`src/rtl/bounce_counter_pkg.sv`:
```
`default_nettype none
// ============================================================================
//  Module      : bounce_pkg
//  Description : Shared types and pulse encodings for the bounce counter and
//                the collision logic that consumes its bounce pulses.
//  Revision    : 1.0 - initial release
// ============================================================================
package bounce_pkg;

  // Direction of travel along one axis.
  typedef enum logic {
    DIR_DOWN = 1'b0,
    DIR_UP   = 1'b1
  } dir_t;

  // Bounce pulses packed as {hi, lo}; collision logic decodes the same bits.
  typedef logic [1:0] pulse_t;

  localparam int     c_pulse_lo_bit = 0;
  localparam int     c_pulse_hi_bit = 1;
  localparam pulse_t c_pulse_none   = 2'b00;
  localparam pulse_t c_pulse_lo     = 2'b01;
  localparam pulse_t c_pulse_hi     = 2'b10;

  // Pack the two bound-hit flags into the shared pulse encoding.
  function automatic pulse_t pulse_encode(input logic hit_lo, input logic hit_hi);
    return {hit_hi, hit_lo};
  endfunction

endpackage
`default_nettype wire

```
`src/rtl/bounce_counter_if.sv`:
```
`default_nettype none
// ============================================================================
//  Module      : bounce_counter_if
//  Description : Control/status bundle of one bounce counter axis. The master
//                side (game logic) drives moves, loads and bounds; the slave
//                side (the counter) returns position, direction and pulses.
//  Revision    : 1.0 - initial release
// ============================================================================
interface bounce_counter_if #(
  parameter int WIDTH  = 10,
  parameter int STEP_W = 4
);
  logic              en;
  logic              load;
  logic [WIDTH-1:0]  D;
  logic              load_up;
  logic              flip;
  logic [STEP_W-1:0] step;
  logic [WIDTH-1:0]  low;
  logic [WIDTH-1:0]  high;
  logic [WIDTH-1:0]  Q;
  logic              up;
  logic              bounce_lo;
  logic              bounce_hi;
  logic              at_low;
  logic              at_high;
  logic [STEP_W-1:0] cur_step;

  modport master (
    output en, load, D, load_up, flip, step, low, high,
    input  Q, up, bounce_lo, bounce_hi, at_low, at_high, cur_step
  );

  modport slave (
    input  en, load, D, load_up, flip, step, low, high,
    output Q, up, bounce_lo, bounce_hi, at_low, at_high, cur_step
  );
endinterface
`default_nettype wire

```
`src/rtl/bounce_counter_next.sv`:
```
`default_nettype none
// ============================================================================
//  Module      : bounce_next
//  Description : Combinational next-position calculator. Applies one move of
//                cur_step in the given direction, clamping at the bounds and
//                flagging a reversal when a bound would be crossed. Sums are
//                carried in WIDTH+1 bits so nothing wraps.
//  Revision    : 1.0 - initial release
// ============================================================================
module bounce_next
  import bounce_pkg::*;
#(
  parameter int WIDTH  = 10,
  parameter int STEP_W = 4
) (
  input  logic [WIDTH-1:0]  i_q,
  input  dir_t              i_dir,
  input  logic [STEP_W-1:0] i_cur_step,
  input  logic [WIDTH-1:0]  i_low,
  input  logic [WIDTH-1:0]  i_high,
  output logic [WIDTH-1:0]  o_q_next,
  output logic              o_reverse,
  output logic              o_hit_lo,
  output logic              o_hit_hi
);

  logic [WIDTH:0] w_q_ext;
  logic [WIDTH:0] w_step_ext;
  logic [WIDTH:0] w_low_ext;
  logic [WIDTH:0] w_high_ext;
  logic [WIDTH:0] w_sum;
  logic [WIDTH:0] w_floor;
  logic [WIDTH:0] w_diff;

  assign w_q_ext    = {1'b0, i_q};
  assign w_step_ext = (WIDTH+1)'(i_cur_step);
  assign w_low_ext  = {1'b0, i_low};
  assign w_high_ext = {1'b0, i_high};
  assign w_sum      = w_q_ext + w_step_ext;
  assign w_floor    = w_low_ext + w_step_ext;
  // Only meaningful when w_q_ext >= w_floor, which is checked before use.
  assign w_diff     = w_q_ext - w_step_ext;

  // One move: crossing a bound clamps and reverses; out-of-range positions
  // left behind by a bound change are pulled back without a pulse.
  always_comb begin
    o_q_next  = i_q;
    o_reverse = 1'b0;
    o_hit_lo  = 1'b0;
    o_hit_hi  = 1'b0;
    if ((i_low <= i_high) && (i_cur_step != '0)) begin
      if (i_dir == DIR_UP) begin
        if (w_sum > w_high_ext) begin
          o_q_next  = i_high;
          o_reverse = 1'b1;
          o_hit_hi  = 1'b1;
        end else if (w_sum < w_low_ext) begin
          o_q_next = i_low;
        end else begin
          o_q_next = w_sum[WIDTH-1:0];
        end
      end else begin
        if (w_q_ext < w_floor) begin
          o_q_next  = i_low;
          o_reverse = 1'b1;
          o_hit_lo  = 1'b1;
        end else if (w_diff > w_high_ext) begin
          o_q_next = i_high;
        end else begin
          o_q_next = w_diff[WIDTH-1:0];
        end
      end
    end
  end

endmodule
`default_nettype wire

```
`src/rtl/bounce_counter.sv`:
```
`default_nettype none
// ============================================================================
//  Module      : bounce_counter
//  Description : Bounded position counter with programmable step. Clamps at
//                runtime bounds, reverses direction there and emits one-cycle
//                bounce pulses. One instance per pong axis.
//                Optional macro BOUNCE_COUNTER_RAMP_EN adds a speed-up ramp
//                that grows the effective step on every bounce.
//  Revision    : 1.0 - initial release
// ============================================================================
module bounce_counter
  import bounce_pkg::*;
#(
  parameter int WIDTH     = 10,
  parameter int STEP_W    = 4,
  parameter int RESET_POS = 0,
  parameter int RAMP_MAX  = 3
) (
  input  logic             clk,
  input  logic             reset_n,
  bounce_counter_if.slave  bus
);

  localparam int c_ramp_w = (RAMP_MAX > 1) ? $clog2(RAMP_MAX + 1) : 1;

  logic [WIDTH-1:0]  r_q;
  dir_t              r_up;
  pulse_t            r_pulse;

  logic [c_ramp_w-1:0] w_ramp;
  logic [STEP_W:0]     w_step_sum;
  logic [STEP_W-1:0]   w_cur_step;
  logic                w_bounds_ok;
  dir_t                w_dir_inv;
  dir_t                w_dir_eff;
  dir_t                w_dir_move;
  logic [WIDTH-1:0]    w_load_q;
  logic [WIDTH-1:0]    w_q_next;
  logic                w_reverse;
  logic                w_hit_lo;
  logic                w_hit_hi;

  assign w_bounds_ok = (bus.low <= bus.high);
  assign w_dir_inv   = (r_up == DIR_UP) ? DIR_DOWN : DIR_UP;
  // A flip request toggles direction before the move of the same cycle.
  assign w_dir_eff   = (w_bounds_ok && bus.flip) ? w_dir_inv : r_up;
  assign w_dir_move  = w_reverse ? ((w_dir_eff == DIR_UP) ? DIR_DOWN : DIR_UP)
                                 : w_dir_eff;

  // Load value clamped into the bounds; with inverted bounds park at low.
  always_comb begin
    w_load_q = bus.D;
    if (!w_bounds_ok || (bus.D < bus.low)) begin
      w_load_q = bus.low;
    end else if (bus.D > bus.high) begin
      w_load_q = bus.high;
    end
  end

`ifdef BOUNCE_COUNTER_RAMP_EN
  logic [c_ramp_w-1:0] r_ramp;

  // Speed-up ramp: one notch per bounce, saturating, cleared on load.
  always_ff @(posedge clk) begin
    if (!reset_n || bus.load) begin
      r_ramp <= '0;
    end else if (bus.en && (w_hit_lo || w_hit_hi) &&
                 (r_ramp != c_ramp_w'(RAMP_MAX))) begin
      r_ramp <= r_ramp + 1'b1;
    end
  end

  assign w_ramp = r_ramp;
`else
  assign w_ramp = '0;
`endif

  // Effective step is base step plus ramp, saturating at the step range.
  assign w_step_sum = (STEP_W+1)'(bus.step) + (STEP_W+1)'(w_ramp);
  assign w_cur_step = w_step_sum[STEP_W] ? '1 : w_step_sum[STEP_W-1:0];

  bounce_next #(
    .WIDTH  (WIDTH),
    .STEP_W (STEP_W)
  ) u_next (
    .i_q        (r_q),
    .i_dir      (w_dir_eff),
    .i_cur_step (w_cur_step),
    .i_low      (bus.low),
    .i_high     (bus.high),
    .o_q_next   (w_q_next),
    .o_reverse  (w_reverse),
    .o_hit_lo   (w_hit_lo),
    .o_hit_hi   (w_hit_hi)
  );

  // Position, direction and pulse registers: reset > load > flip/move.
  always_ff @(posedge clk) begin
    if (!reset_n) begin
      r_q     <= WIDTH'(RESET_POS);
      r_up    <= DIR_UP;
      r_pulse <= c_pulse_none;
    end else if (bus.load) begin
      r_q     <= w_load_q;
      r_up    <= bus.load_up ? DIR_UP : DIR_DOWN;
      r_pulse <= c_pulse_none;
    end else begin
      r_pulse <= c_pulse_none;
      if (w_bounds_ok) begin
        r_up <= w_dir_eff;
        if (bus.en) begin
          r_q     <= w_q_next;
          r_up    <= w_dir_move;
          r_pulse <= pulse_encode(w_hit_lo, w_hit_hi);
        end
      end
    end
  end

  assign bus.Q         = r_q;
  assign bus.up        = (r_up == DIR_UP);
  assign bus.bounce_lo = r_pulse[c_pulse_lo_bit];
  assign bus.bounce_hi = r_pulse[c_pulse_hi_bit];
  assign bus.at_low    = (r_q == bus.low);
  assign bus.at_high   = (r_q == bus.high);
  assign bus.cur_step  = w_cur_step;

endmodule
`default_nettype wire

```
`src/flat_wrapper.sv`:
```
// flat-port wrapper written by rule: the top's interface ports become plain ports
module bounce_counter_flat import bounce_pkg::*;
#(
  parameter int WIDTH     = 10,
  parameter int STEP_W    = 4,
  parameter int RESET_POS = 0,
  parameter int RAMP_MAX  = 3
)
  (clk, reset_n, bus_en, bus_load, bus_D, bus_load_up, bus_flip, bus_step, bus_low, bus_high, bus_Q, bus_up, bus_bounce_lo, bus_bounce_hi, bus_at_low, bus_at_high, bus_cur_step);
  bounce_counter_if #(.WIDTH(WIDTH), .STEP_W(STEP_W)) bus_i ();
  input  logic clk;
  input  logic reset_n;
  input wire logic [$bits(bus_i.en)-1:0] bus_en;
  input wire logic [$bits(bus_i.load)-1:0] bus_load;
  input wire logic [$bits(bus_i.D)-1:0] bus_D;
  input wire logic [$bits(bus_i.load_up)-1:0] bus_load_up;
  input wire logic [$bits(bus_i.flip)-1:0] bus_flip;
  input wire logic [$bits(bus_i.step)-1:0] bus_step;
  input wire logic [$bits(bus_i.low)-1:0] bus_low;
  input wire logic [$bits(bus_i.high)-1:0] bus_high;
  output wire logic [$bits(bus_i.Q)-1:0] bus_Q;
  output wire logic [$bits(bus_i.up)-1:0] bus_up;
  output wire logic [$bits(bus_i.bounce_lo)-1:0] bus_bounce_lo;
  output wire logic [$bits(bus_i.bounce_hi)-1:0] bus_bounce_hi;
  output wire logic [$bits(bus_i.at_low)-1:0] bus_at_low;
  output wire logic [$bits(bus_i.at_high)-1:0] bus_at_high;
  output wire logic [$bits(bus_i.cur_step)-1:0] bus_cur_step;
  assign bus_i.en = bus_en;
  assign bus_i.load = bus_load;
  assign bus_i.D = bus_D;
  assign bus_i.load_up = bus_load_up;
  assign bus_i.flip = bus_flip;
  assign bus_i.step = bus_step;
  assign bus_i.low = bus_low;
  assign bus_i.high = bus_high;
  assign bus_Q = bus_i.Q;
  assign bus_up = bus_i.up;
  assign bus_bounce_lo = bus_i.bounce_lo;
  assign bus_bounce_hi = bus_i.bounce_hi;
  assign bus_at_low = bus_i.at_low;
  assign bus_at_high = bus_i.at_high;
  assign bus_cur_step = bus_i.cur_step;
  bounce_counter #(.WIDTH(WIDTH), .STEP_W(STEP_W), .RESET_POS(RESET_POS), .RAMP_MAX(RAMP_MAX)) u_core (.clk(clk), .reset_n(reset_n), .bus(bus_i));
endmodule
```
`config.mk`:
```
export PLATFORM = asap7
export DESIGN_NAME = bounce_counter_flat
export DESIGN_NICKNAME = d
export VERILOG_FILES = /design/src/rtl/bounce_counter_pkg.sv /design/src/rtl/bounce_counter_if.sv /design/src/rtl/bounce_counter_next.sv /design/src/rtl/bounce_counter.sv /design/src/flat_wrapper.sv
export SDC_FILE = /design/constraint.sdc
export NUM_CORES = 1
export LEC_CHECK = 0
export BUFFER_PORTS_ARGS = -buffer_cell BUFx2_ASAP7_75t_R
export CELL_PAD_IN_SITES_DETAIL_PLACEMENT = 1
export CELL_PAD_IN_SITES_GLOBAL_PLACEMENT = 1
export CORE_UTILIZATION = 45
export CORNER = TC
export CTS_CLUSTER_SIZE = 10
export DETAILED_ROUTE_END_ITERATION = 7
export PLACE_DENSITY = 0.91
export SYNTH_ARGS = -nofsm -noshare
export SYNTH_HDL_FRONTEND = slang
export SYNTH_SLANG_ARGS = --single-unit
```
`constraint.sdc`:
```
# times in ps, capacitances in fF
create_clock -name clk -period 1190 [get_ports clk]
set_input_delay 357 -clock clk [delete_from_list [all_inputs] [get_ports clk]]
set_output_delay 357 -clock clk [all_outputs]
set_load 5 [all_outputs]
```
==> results of run 1 <==
==> worst max-delay path, stage by stage <==
cell,delay (ps)
BUFx2,34
INVx1,42
AO22x1,39
OR4x1,33
OR3x1,32
NOR2x1,12
BUFx2,28
==> metrics by stage <==
step / total power [mW] / worst slack [ps] / area (µm²)
3_5_place_dp: 0.165 / 210 / 79.6
3_3_place_gp: 0.162 / 232 / 79.6
5_1_grt: 0.181 / 242 / 80.0
6_report: 0.177 / 252 / 80.0
2_1_floorplan: 0.150 / 296 / 77.5
4_1_cts: 0.174 / 255 / 80.0
==> sequential cells by signal (all words and copies together), names as in the netlist <==
signal	count
u_core.bus.up	1
u_core.bus.Q	10
u_core.r_pulse	2
==> cell usage after synthesis (15+ instances only) <==
library cell  count  area share, %
BUFx2            41            3.9
NAND2x1          48            5.4
MAJx2            15            2.5
AND3x1           40            4.5
OA211x2          31            4.7
INVx1            55            3.1
OR3x1            21            2.4
AND4x1           17            2.2
AO21x1           43            4.9
XNOR2x2          50             10
AND2x2           28            3.2
OA21x2           54            7.1
==> logic make-up after synthesis <==
family,Yosys count,share of synthesized area (%)
AO/OA/AOI/OAI,243,41.2
flip-flops,13,4.89
adder cells (fa/ha/maj),20,3.86
XOR/XNOR,64,13.3
buffers and inverters,118,9.94
AND/OR/NAND/NOR,217,26.9
==> final cells by class <==
class,count,area share (%)
Sequential cell,13,4.74
Inverter,60,3.48
Multi-Input combinational cell,544,82.5
Timing Repair Buffer,58,5.29
Tap cell,96,3.50
Clock buffer,4,0.474
==> power by group through the flow <==
stage	registers (mW)	clock network, mW	logic (mW)
3_5_place_dp	0.0223	0	0.142
6_report	0.0222	0.00983	0.145
3_3_place_gp	0.0223	0	0.139
4_1_cts	0.0220	0.00972	0.142
5_1_grt	0.0223	0.0102	0.149
2_1_floorplan	0.0170	0	0.133
==> final timing paths <==
kind,endpoint,slack (ps),depth (start not counted)
setup / recovery,bus_at_low,252,7
hold / removal,u_core.r_pulse[1],141,4
setup reg to reg,u_core.bus.Q[8],478,14
hold reg to reg,u_core.r_pulse[1],141,4
==> per-layer routing <==
layer  wire (µm)  GRT usage (%)  vias to the layer above
M1             -              -                     2497
M2           806           28.0                     3870
M3          1230           27.2                      567
M4           305           1.92                       55
M5            62           2.38                        4
M6             5              0                        0
M7             0              0                        -
==> results by group, run 1 <==
Hold path
  – HP Start: u_core.bus.up
  – Type of the worst min-delay path: register to register

STA
  – Headroom to the max-slew limit: 39.4%
  – Worst hold slack: 141 ps
  – # setup viols final: 0
  – Worst-margin pin slew: 194 ps
  – Fin. Hold Viols: 0
  – Clk_skew: 2.58 ps
  – Slew Viols, Final: 0
  – RSZ-0062 raised after global routing: false
  – Post-route minimum period: 938 ps
  – Final setup TNS: 0 ps
  – Final critical-path share of the clock period: 78.9%
  – Fmax: 1070 MHz

Finish
  – Share of cells above drive strength 1: 46.8%
  – Fillers: 1183
  – Most frequent cells in the layout: BUFx2 (59), INVx1 (55), OA21x2 (54), XNOR2x2 (50), NAND2x1 (48)
  – Area of the multi-input gates: 66.0 µm²
  – Post-route insts no fill: 775
  – Register area: 3.79 µm²
  – Nets: 725
  – Ant diodes: 0
  – P&R area growth vs syn: 3.22%
  – Fin util: 47.2%
  – Commonest non-fill, non-tap cell in the layout: BUFx2

Worst setup path
  – Crit-path max FO: 12
  – Setup crit end kind: primary output
  – CP Class: primary input to primary output
  – Worst r2r src: u_core.bus.Q[0]
  – Worst Setup SP: bus_low[7]
  – WP data required: 833 ps
  – CP Launch Type: primary input
  – CP Data Arrival Time: 581 ps

Power and ir drop
  – Internal: 0.0878 mW
  – Lkg Pwr: 58.6 nW
  – Psw: 0.0887 mW
  – Clk pwr share: 5.6%
  – Sequential share of power: 12.6%
  – Sw Ratio: 50.2%
  – Power Density: 2210 nW/µm²
  – Gate power share: 81.8%
  – Worst IR drop on VDD: 0.504 mV

Placement
  – PortBufs: 58
  – Post-DP HPWL: 1.93 mm
  – Dpl cells: 771
  – Final Wtd Congestion: 0.639

Yosys
  – Seq cells post-synth: 13
  – YS warnings: 1
  – Register area share after synthesis: 4.89%
  – Post-synth cell types: 51
  – Syn Nets: 720
  – Cell count after synthesis: 675
  – Async SR Flop Fraction: 0%
  – Post-Syn Area: 77.5 µm²
  – Top_reg_cell synth: DFFHQNx1
  – Syn Area/Cell: 0.115 µm²

Floorplan
  – Initial Util: 45.7%
  – I/O pin total: 59
  – Die height: 15.1 µm
  – Die area: 229 µm²
  – Chip width: 15.1 µm
  – FP Rows: 48
  – Core footprint: 169 µm²

Drt
  – Iteration-0 DRC Markers: 216
  – 1st-pass router iterations: 6
  – Per-cell routed wire length: 3.11 µm
  – Total wire length: 2.41 mm
  – DR vias/cell: 9.02
  – Routed Antenna Nets: 0
  – Via Count: 6993
  – DRC: 0

CTS
  – CTS Buf Count: 3
  – Total setup buffers inserted after CTS: 0
  – Post-cts repair resize count: 0
  – Cts hold-fix bufs: 0
  – Root Buffer: BUFx4
  – Clock sinks: 13
  – Max clock buf depth: 2
  – Clock transition at path regs: 17 ps
  – H-tree levels: 1
  – Later-pin clock latency in the skew report: 50 ps
  – CTS tree: built

GRT
  – Largest net degree at the start of global routing: 23
  – Vias in the first global route: 6415
  – GRT Util Overall: 12.4%
  – Total gr overflow: 0
  – First-pass GRT wire length: 3.59 mm

Flow run
  – Max-cap violations: 0

Status
  – Outcome: finished clean
(Power assumes the default switching activity.)
==> run 2: changes to the inputs <==
==> constraint.sdc (replaced) <==
# times in ps, capacitances in fF
create_clock -name clk -period 870 [get_ports clk]
set_input_delay 261 -clock clk [delete_from_list [all_inputs] [get_ports clk]]
set_output_delay 261 -clock clk [all_outputs]
set_load 5 [all_outputs]
==> run 2 against run 1 <==
Effect of this change:
- power grew 38%
- clock skew fell by 0.82 ps
- worst setup slack worse by 160 ps
- register-to-register slack got worse by 250 ps
- count of clock-buffer cells in the layout stayed put
- flip-flop and latch count did not move
- via count grew 0.63%
- clock power rose by 40%
- cell count is 0.26% higher
- global-route usage shrank 0.084 points
- worst hold slack better by 1.1 ps
- critical path type is now primary input to register
- largest cell class unchanged
==> results by group, run 2 (synthesis gave the netlist of run 1 again) <==
Hold path
  – Type of the worst min-delay path: register to register
  – Worst hold endpoint: u_core.r_pulse[1]
  – Hold path depth: 4 (unchanged)
  – HP Start: u_core.bus.up

GRT
  – GRT busiest layer: M2
  – GR Util M2: 28.7% (+0.78 points)
  – Vias in the first global route: 6325 (-1.4%)
  – Total gr overflow: 0 (unchanged)
  – First-pass GRT wire length: 3.56 mm (-0.78%)
  – GRT Util Overall: 12.4% (-0.084 points)
  – M4 usage: 1.59% (-0.33 points)
  – Largest net degree at the start of global routing: 23 (unchanged)
  – M3 usage: 26.4% (-0.80 points)

Drt
  – Total wire length: 2.41 mm (+0.12%)
  – DR vias/cell: 9.06 (+0.37%)
  – Routed Antenna Nets: 0 (unchanged)
  – Per-cell routed wire length: 3.11 µm (-0.13%)
  – Via Count: 7037 (+0.63%)
  – Iteration-0 DRC Markers: 192 (-11%)
  – 1st-pass router iterations: 6 (unchanged)
  – DRC: 0 (unchanged)

Placement
  – Post-DP HPWL: 1.93 mm (+0.16%)
  – Dpl ws: 51.3 ps (-159 ps)
  – PortBufs: 58 (unchanged)
  – Final Wtd Congestion: 0.664 (+3.9%)

Floorplan
  – Initial Util: 45.7% (unchanged)
  – Chip width: 15.1 µm (unchanged)
  – I/O pin total: 59 (unchanged)
  – Die area: 229 µm² (unchanged)
  – FP Rows: 48 (unchanged)
  – Core footprint: 169 µm² (unchanged)
  – Die height: 15.1 µm (unchanged)

Finish
  – Nets: 727 (+0.28%)
  – Share of cells above drive strength 1: 47.0% (+0.16 points)
  – Ant diodes: 0 (unchanged)
  – Fillers: 1189 (+0.51%)
  – Area of the multi-input gates: 66.0 µm² (unchanged)
  – Commonest non-fill, non-tap cell in the layout: BUFx2
  – Most frequent cells in the layout: BUFx2 (59), INVx1 (55), OA21x2 (54), XNOR2x2 (50), NAND2x1 (48)
  – P&R area growth vs syn: 3.44%
  – Register area: 3.79 µm² (unchanged)
  – Largest register FFs: 10 (unchanged)

STA
  – Slew Viols, Final: 0 (unchanged)
  – Worst setup slack after layout: 94.7 ps (-157 ps)
  – # setup viols final: 0 (unchanged)
  – RSZ-0062 raised after global routing: false
  – Fmax: 1290 MHz
  – Fin. Hold Viols: 0 (unchanged)
  – Clk_skew: 1.75 ps (-0.823 ps)
  – Final critical-path share of the clock period: 89.1%
  – Post-route minimum period: 775 ps
  – Final setup TNS: 0 ps (unchanged)
  – Worst-margin pin slew: 196 ps (+2.35 ps)
  – Headroom to the max-slew limit: 38.7% (-0.73 points)

Worst setup path
  – CP Data Arrival Time: 821 ps (+239 ps)
  – FF-to-FF setup slack: 232 ps (-246 ps)
  – Worst Reg-to-Reg Cells: 15 (+1)
  – Critical path cell sequence: BUFx2 -> INVx1 -> FAx1 -> INVx1 -> FAx1 -> AO21x1 -> OA22x2 -> AO31x2 -> AO21x1 -> AND5x1 -> OA33x2 -> NAND2x1 -> OA211x2 -> AO221x1 -> OA211x2
  – Slowest CP cell: FAx1
  – Critical Path Max Stage Delay: 67 ps (+25 ps)
  – WP buf/inv: 3 (unchanged)
  – Setup crit end kind: register
  – CP Class: primary input to register
  – WP data required: 915 ps (+82 ps)
  – FF-to-FF End: u_core.bus.Q[8]
  – CP Launch Type: primary input
  – Crit-path max FO: 11 (-1)
  – Worst r2r src: u_core.bus.Q[0]
  – Crit-path leading delay family: compound AO/OA/AOI/OAI gates

CTS
  – Root Buffer: BUFx4
  – Later-pin clock latency in the skew report: 50 ps (about the same)
  – Clock sinks: 13 (unchanged)
  – Cts hold-fix bufs: 0 (unchanged)
  – Clock transition at path regs: 18 ps (about the same)
  – CTS tree: built
  – CTS Buf Count: 3 (unchanged)
  – Total setup buffers inserted after CTS: 0 (unchanged)
  – H-tree levels: 1 (unchanged)
  – Post-cts repair resize count: 0 (unchanged)
  – Max clock buf depth: 2 (unchanged)

Power and ir drop
  – Worst IR drop on VDD: 0.653 mV (+29%)
  – Power Density: 3030 nW/µm² (+37%)
  – Lkg Pwr: 58.8 nW (+0.35%)

Status
  – Outcome: finished clean

Flow run
  – Max-cap violations: 0 (unchanged)
[run 2: cell count changes in the layout (fill, tap and decap cells not counted), sizes merged]
cell	before	now
BUF	62	64
[run 2: metrics by stage]
stage               power, mW  area (µm²)  util [%]  hold WS (ps)  std cells
finish                  0.243        80.1      47.3           142        777
global route            0.249        80.1      47.3           149        777
CTS                     0.239        80.1      47.3           139        777
detailed placement      0.226        79.8      47.1           138        773
global placement        0.222        79.8      47.1           136        773
floorplan               0.205        77.5         -           114        675
[run 2: worst max path at each step]
stage / from / to / slack [ps] / cells past startpoint
2_1_floorplan: bus_step[0] / u_core.bus.Q[8] / 72 / 15
3_3_place_gp: bus_step[1] / u_core.bus.Q[8] / 65 / 15
3_5_place_dp: bus_step[1] / u_core.bus.Q[8] / 51 / 15
4_1_cts: bus_low[1] / u_core.bus.Q[1] / 106 / 15
5_1_grt: bus_low[1] / u_core.bus.Q[1] / 83 / 15
6_report: bus_low[1] / u_core.bus.Q[1] / 95 / 15
[run 2: layer usage]
| metal | wire length, µm | up-vias |
|---|---|---|
| M7 | 0 | - |
| M3 | 1220 | 530 |
| M1 | - | 2500 |
| M4 | 279 | 59 |
| M5 | 63 | 2 |
| M2 | 846 | 3946 |
| M6 | 1 | 0 |
[run 2: power breakdown]
part | total [mW] | internal (mW) | switching [mW] | leakage, nW
clock network | 0.0138 | 0.00735 | 0.00641 | 0.426
registers | 0.0304 | 0.0207 | 0.00969 | 2.93
logic | 0.199 | 0.0925 | 0.106 | 55.4
[run 2: layout make-up]
cell class / count / share of cell area [%]
multi-input cells: 544 / 82.3
repair buffers: 60 / 5.49
flip-flops and latches: 13 / 4.73
well taps: 96 / 3.49
inverters: 60 / 3.48
clock buffers: 4 / 0.473
[run 2: worst reg2reg max path, stage by stage (launching register included)]
cell and delay [ps]:
DFFHQNx1 84, INVx1 40, NAND2x1 18, FAx1 48
FAx1 62, BUFx3 32, NOR2x1 20, OR4x1 43
AND4x1 22, MAJx2 29, AO21x1 28, NAND3x1 17
AND4x1 81, OA31x2 51, AO221x1 26, OA31x2 27
==> run 3: changes to the inputs <==
==> constraint.sdc (replaced) <==
# times in ps, capacitances in fF
create_clock -name clk -period 990 [get_ports clk]
set_input_delay 297 -clock clk [delete_from_list [all_inputs] [get_ports clk]]
set_output_delay 297 -clock clk [all_outputs]
set_load 5 [all_outputs]
==> run 3 against run 2 <==
Effect of this change:
- combinational power fell by 12%
- sequential share of layout area barely moved
- clock skew increased by 0.28 ps
- via count grew 0.95%
- die area unchanged
- register-to-register slack gained 110 ps
- cell count decreased by 0.13%
- global-route usage is 0.15 points higher
==> results by group, run 3 (synthesis gave the netlist of run 1 again) <==
Floorplan
  – Die area: 229 µm² (unchanged)
  – Die height: 15.1 µm (unchanged)
  – FP Rows: 48 (unchanged)
  – Initial Util: 45.7% (unchanged)
  – I/O pin total: 59 (unchanged)
  – Chip width: 15.1 µm (unchanged)
  – Core footprint: 169 µm² (unchanged)

Worst setup path
  – CP Class: primary input to primary output
  – Crit-path max FO: 12 (+1)
  – Worst Setup SP: bus_low[7]
  – Setup crit end kind: primary output
  – CP Data Arrival Time: 525 ps (-296 ps)
  – CP Launch Type: primary input
  – Worst r2r src: u_core.bus.Q[0]
  – WP data required: 693 ps (-222 ps)

CTS
  – Later-pin clock latency in the skew report: 49 ps (about the same)
  – CTS tree: built
  – H-tree levels: 1 (unchanged)
  – Clock transition at path regs: 17 ps (about the same)
  – Max clock buf depth: 2 (unchanged)
  – Clock sinks: 13 (unchanged)
  – Root Buffer: BUFx4
  – Post-cts repair resize count: 0 (unchanged)
  – Cts hold-fix bufs: 0 (unchanged)
  – Total setup buffers inserted after CTS: 0 (unchanged)
  – CTS Buf Count: 3 (unchanged)

Finish
  – P&R area growth vs syn: 3.33%
  – Commonest non-fill, non-tap cell in the layout: BUFx2
  – Most frequent cells in the layout: BUFx2 (59), INVx1 (55), OA21x2 (54), XNOR2x2 (50), NAND2x1 (48)
  – Fin util: 47.3% (-0.052 points)
  – Share of cells above drive strength 1: 46.9% (-0.078 points)
  – Largest register FFs: 10 (unchanged)
  – Post-route insts no fill: 776 (-0.13%)
  – Ant diodes: 0 (unchanged)
  – Fillers: 1194 (+0.42%)
  – Nets: 726 (-0.14%)

GRT
  – GRT Util Overall: 12.5% (+0.15 points)
  – Total gr overflow: 0 (unchanged)
  – First-pass GRT wire length: 3.60 mm (+1.2%)
  – Largest net degree at the start of global routing: 23 (unchanged)
  – Vias in the first global route: 6408 (+1.3%)

Hold path
  – HP Start: u_core.bus.up
  – Type of the worst min-delay path: register to register

STA
  – Clk_skew: 2.03 ps (+0.279 ps)
  – Worst hold slack: 138 ps (-3.83 ps)
  – Fin. Hold Viols: 0 (unchanged)
  – RSZ-0062 raised after global routing: false
  – Headroom to the max-slew limit: 37.6% (-1.1 points)
  – Slew Viols, Final: 0 (unchanged)
  – Post-route minimum period: 822 ps
  – Worst-margin pin slew: 200 ps (+3.56 ps)
  – Fmax: 1220 MHz
  – Final setup TNS: 0 ps (unchanged)
  – Final critical-path share of the clock period: 83.0%
  – # setup viols final: 0 (unchanged)

Placement
  – Final Wtd Congestion: 0.640 (-3.6%)
  – Post-DP HPWL: 1.96 mm (+1.3%)
  – PortBufs: 58 (unchanged)
  – Dpl cells: 772 (-0.13%)

Status
  – Outcome: finished clean

Flow run
  – Max-cap violations: 0 (unchanged)

Power and ir drop
  – Worst IR drop on VDD: 0.600 mV (-8.2%)
  – Power Density: 2670 nW/µm² (-12%)
  – Tot Pwr: 0.213 mW (-12%)
  – Lkg Pwr: 58.7 nW (-0.17%)

Drt
  – Iteration-0 DRC Markers: 197 (+2.6%)
  – Total wire length: 2.44 mm (+1.1%)
  – Routed Antenna Nets: 0 (unchanged)
  – Per-cell routed wire length: 3.14 µm (+1.2%)
  – DR vias/cell: 9.15 (+1.1%)
  – DRC: 0 (unchanged)
  – Via Count: 7104 (+0.95%)
  – 1st-pass router iterations: 4 (-2)
==> run 3: routing by layer <==
metal  GRT usage, %  vias up  share of wire [%]  wire, µm
M1                -     2498                  -         -
M2             28.4     3926                 34       822
M3             26.7      610                 51      1240
M4             2.23       66                 13       308
M5             2.65        4                2.7        67
M6                0        0               0.21         5
M7                0        -                  0         0
==> run 3: worst paths after layout <==
check	end	slack [ps]	depth (start not counted)
max	bus_at_low	168	7
min	u_core.r_pulse[1]	138	4
max reg2reg	u_core.bus.Q[8]	343	15
min reg2reg	u_core.r_pulse[1]	138	4
==> run 3: final cells by class <==
class                   instances  area, µm²  share of cell area [%]
multi-input cells             544       66.0                    82.4
well taps                      96       2.80                    3.50
inverters                      60       2.78                    3.48
clock buffers                   4      0.379                   0.474
repair buffers                 59       4.32                    5.39
flip-flops and latches         13       3.79                    4.74
==> run 3: power by group <==
group          total, mW  internal (mW)  switching [mW]
Sequential        0.0267         0.0183         0.00848
Clock             0.0116        0.00644         0.00519
Combinational      0.175         0.0812          0.0938
Total              0.213          0.106           0.107
==> run 3: worst max-delay path, stage by stage <==
cell    delay, ps
BUFx2          34
INVx1          41
AO22x1         39
OR4x1          33
OR3x1          33
NOR2x1         13
BUFx2          29
==> run 3: through the flow <==
| stage | instance area (µm²) | setup WS, ps |
|---|---|---|
| after floorplan | 77.5 | 156 |
| after global placement | 79.7 | 151 |
| after detailed placement | 79.7 | 135 |
| after CTS | 80.0 | 170 |
| after global routing | 80.0 | 161 |
| final | 80.0 | 168 |
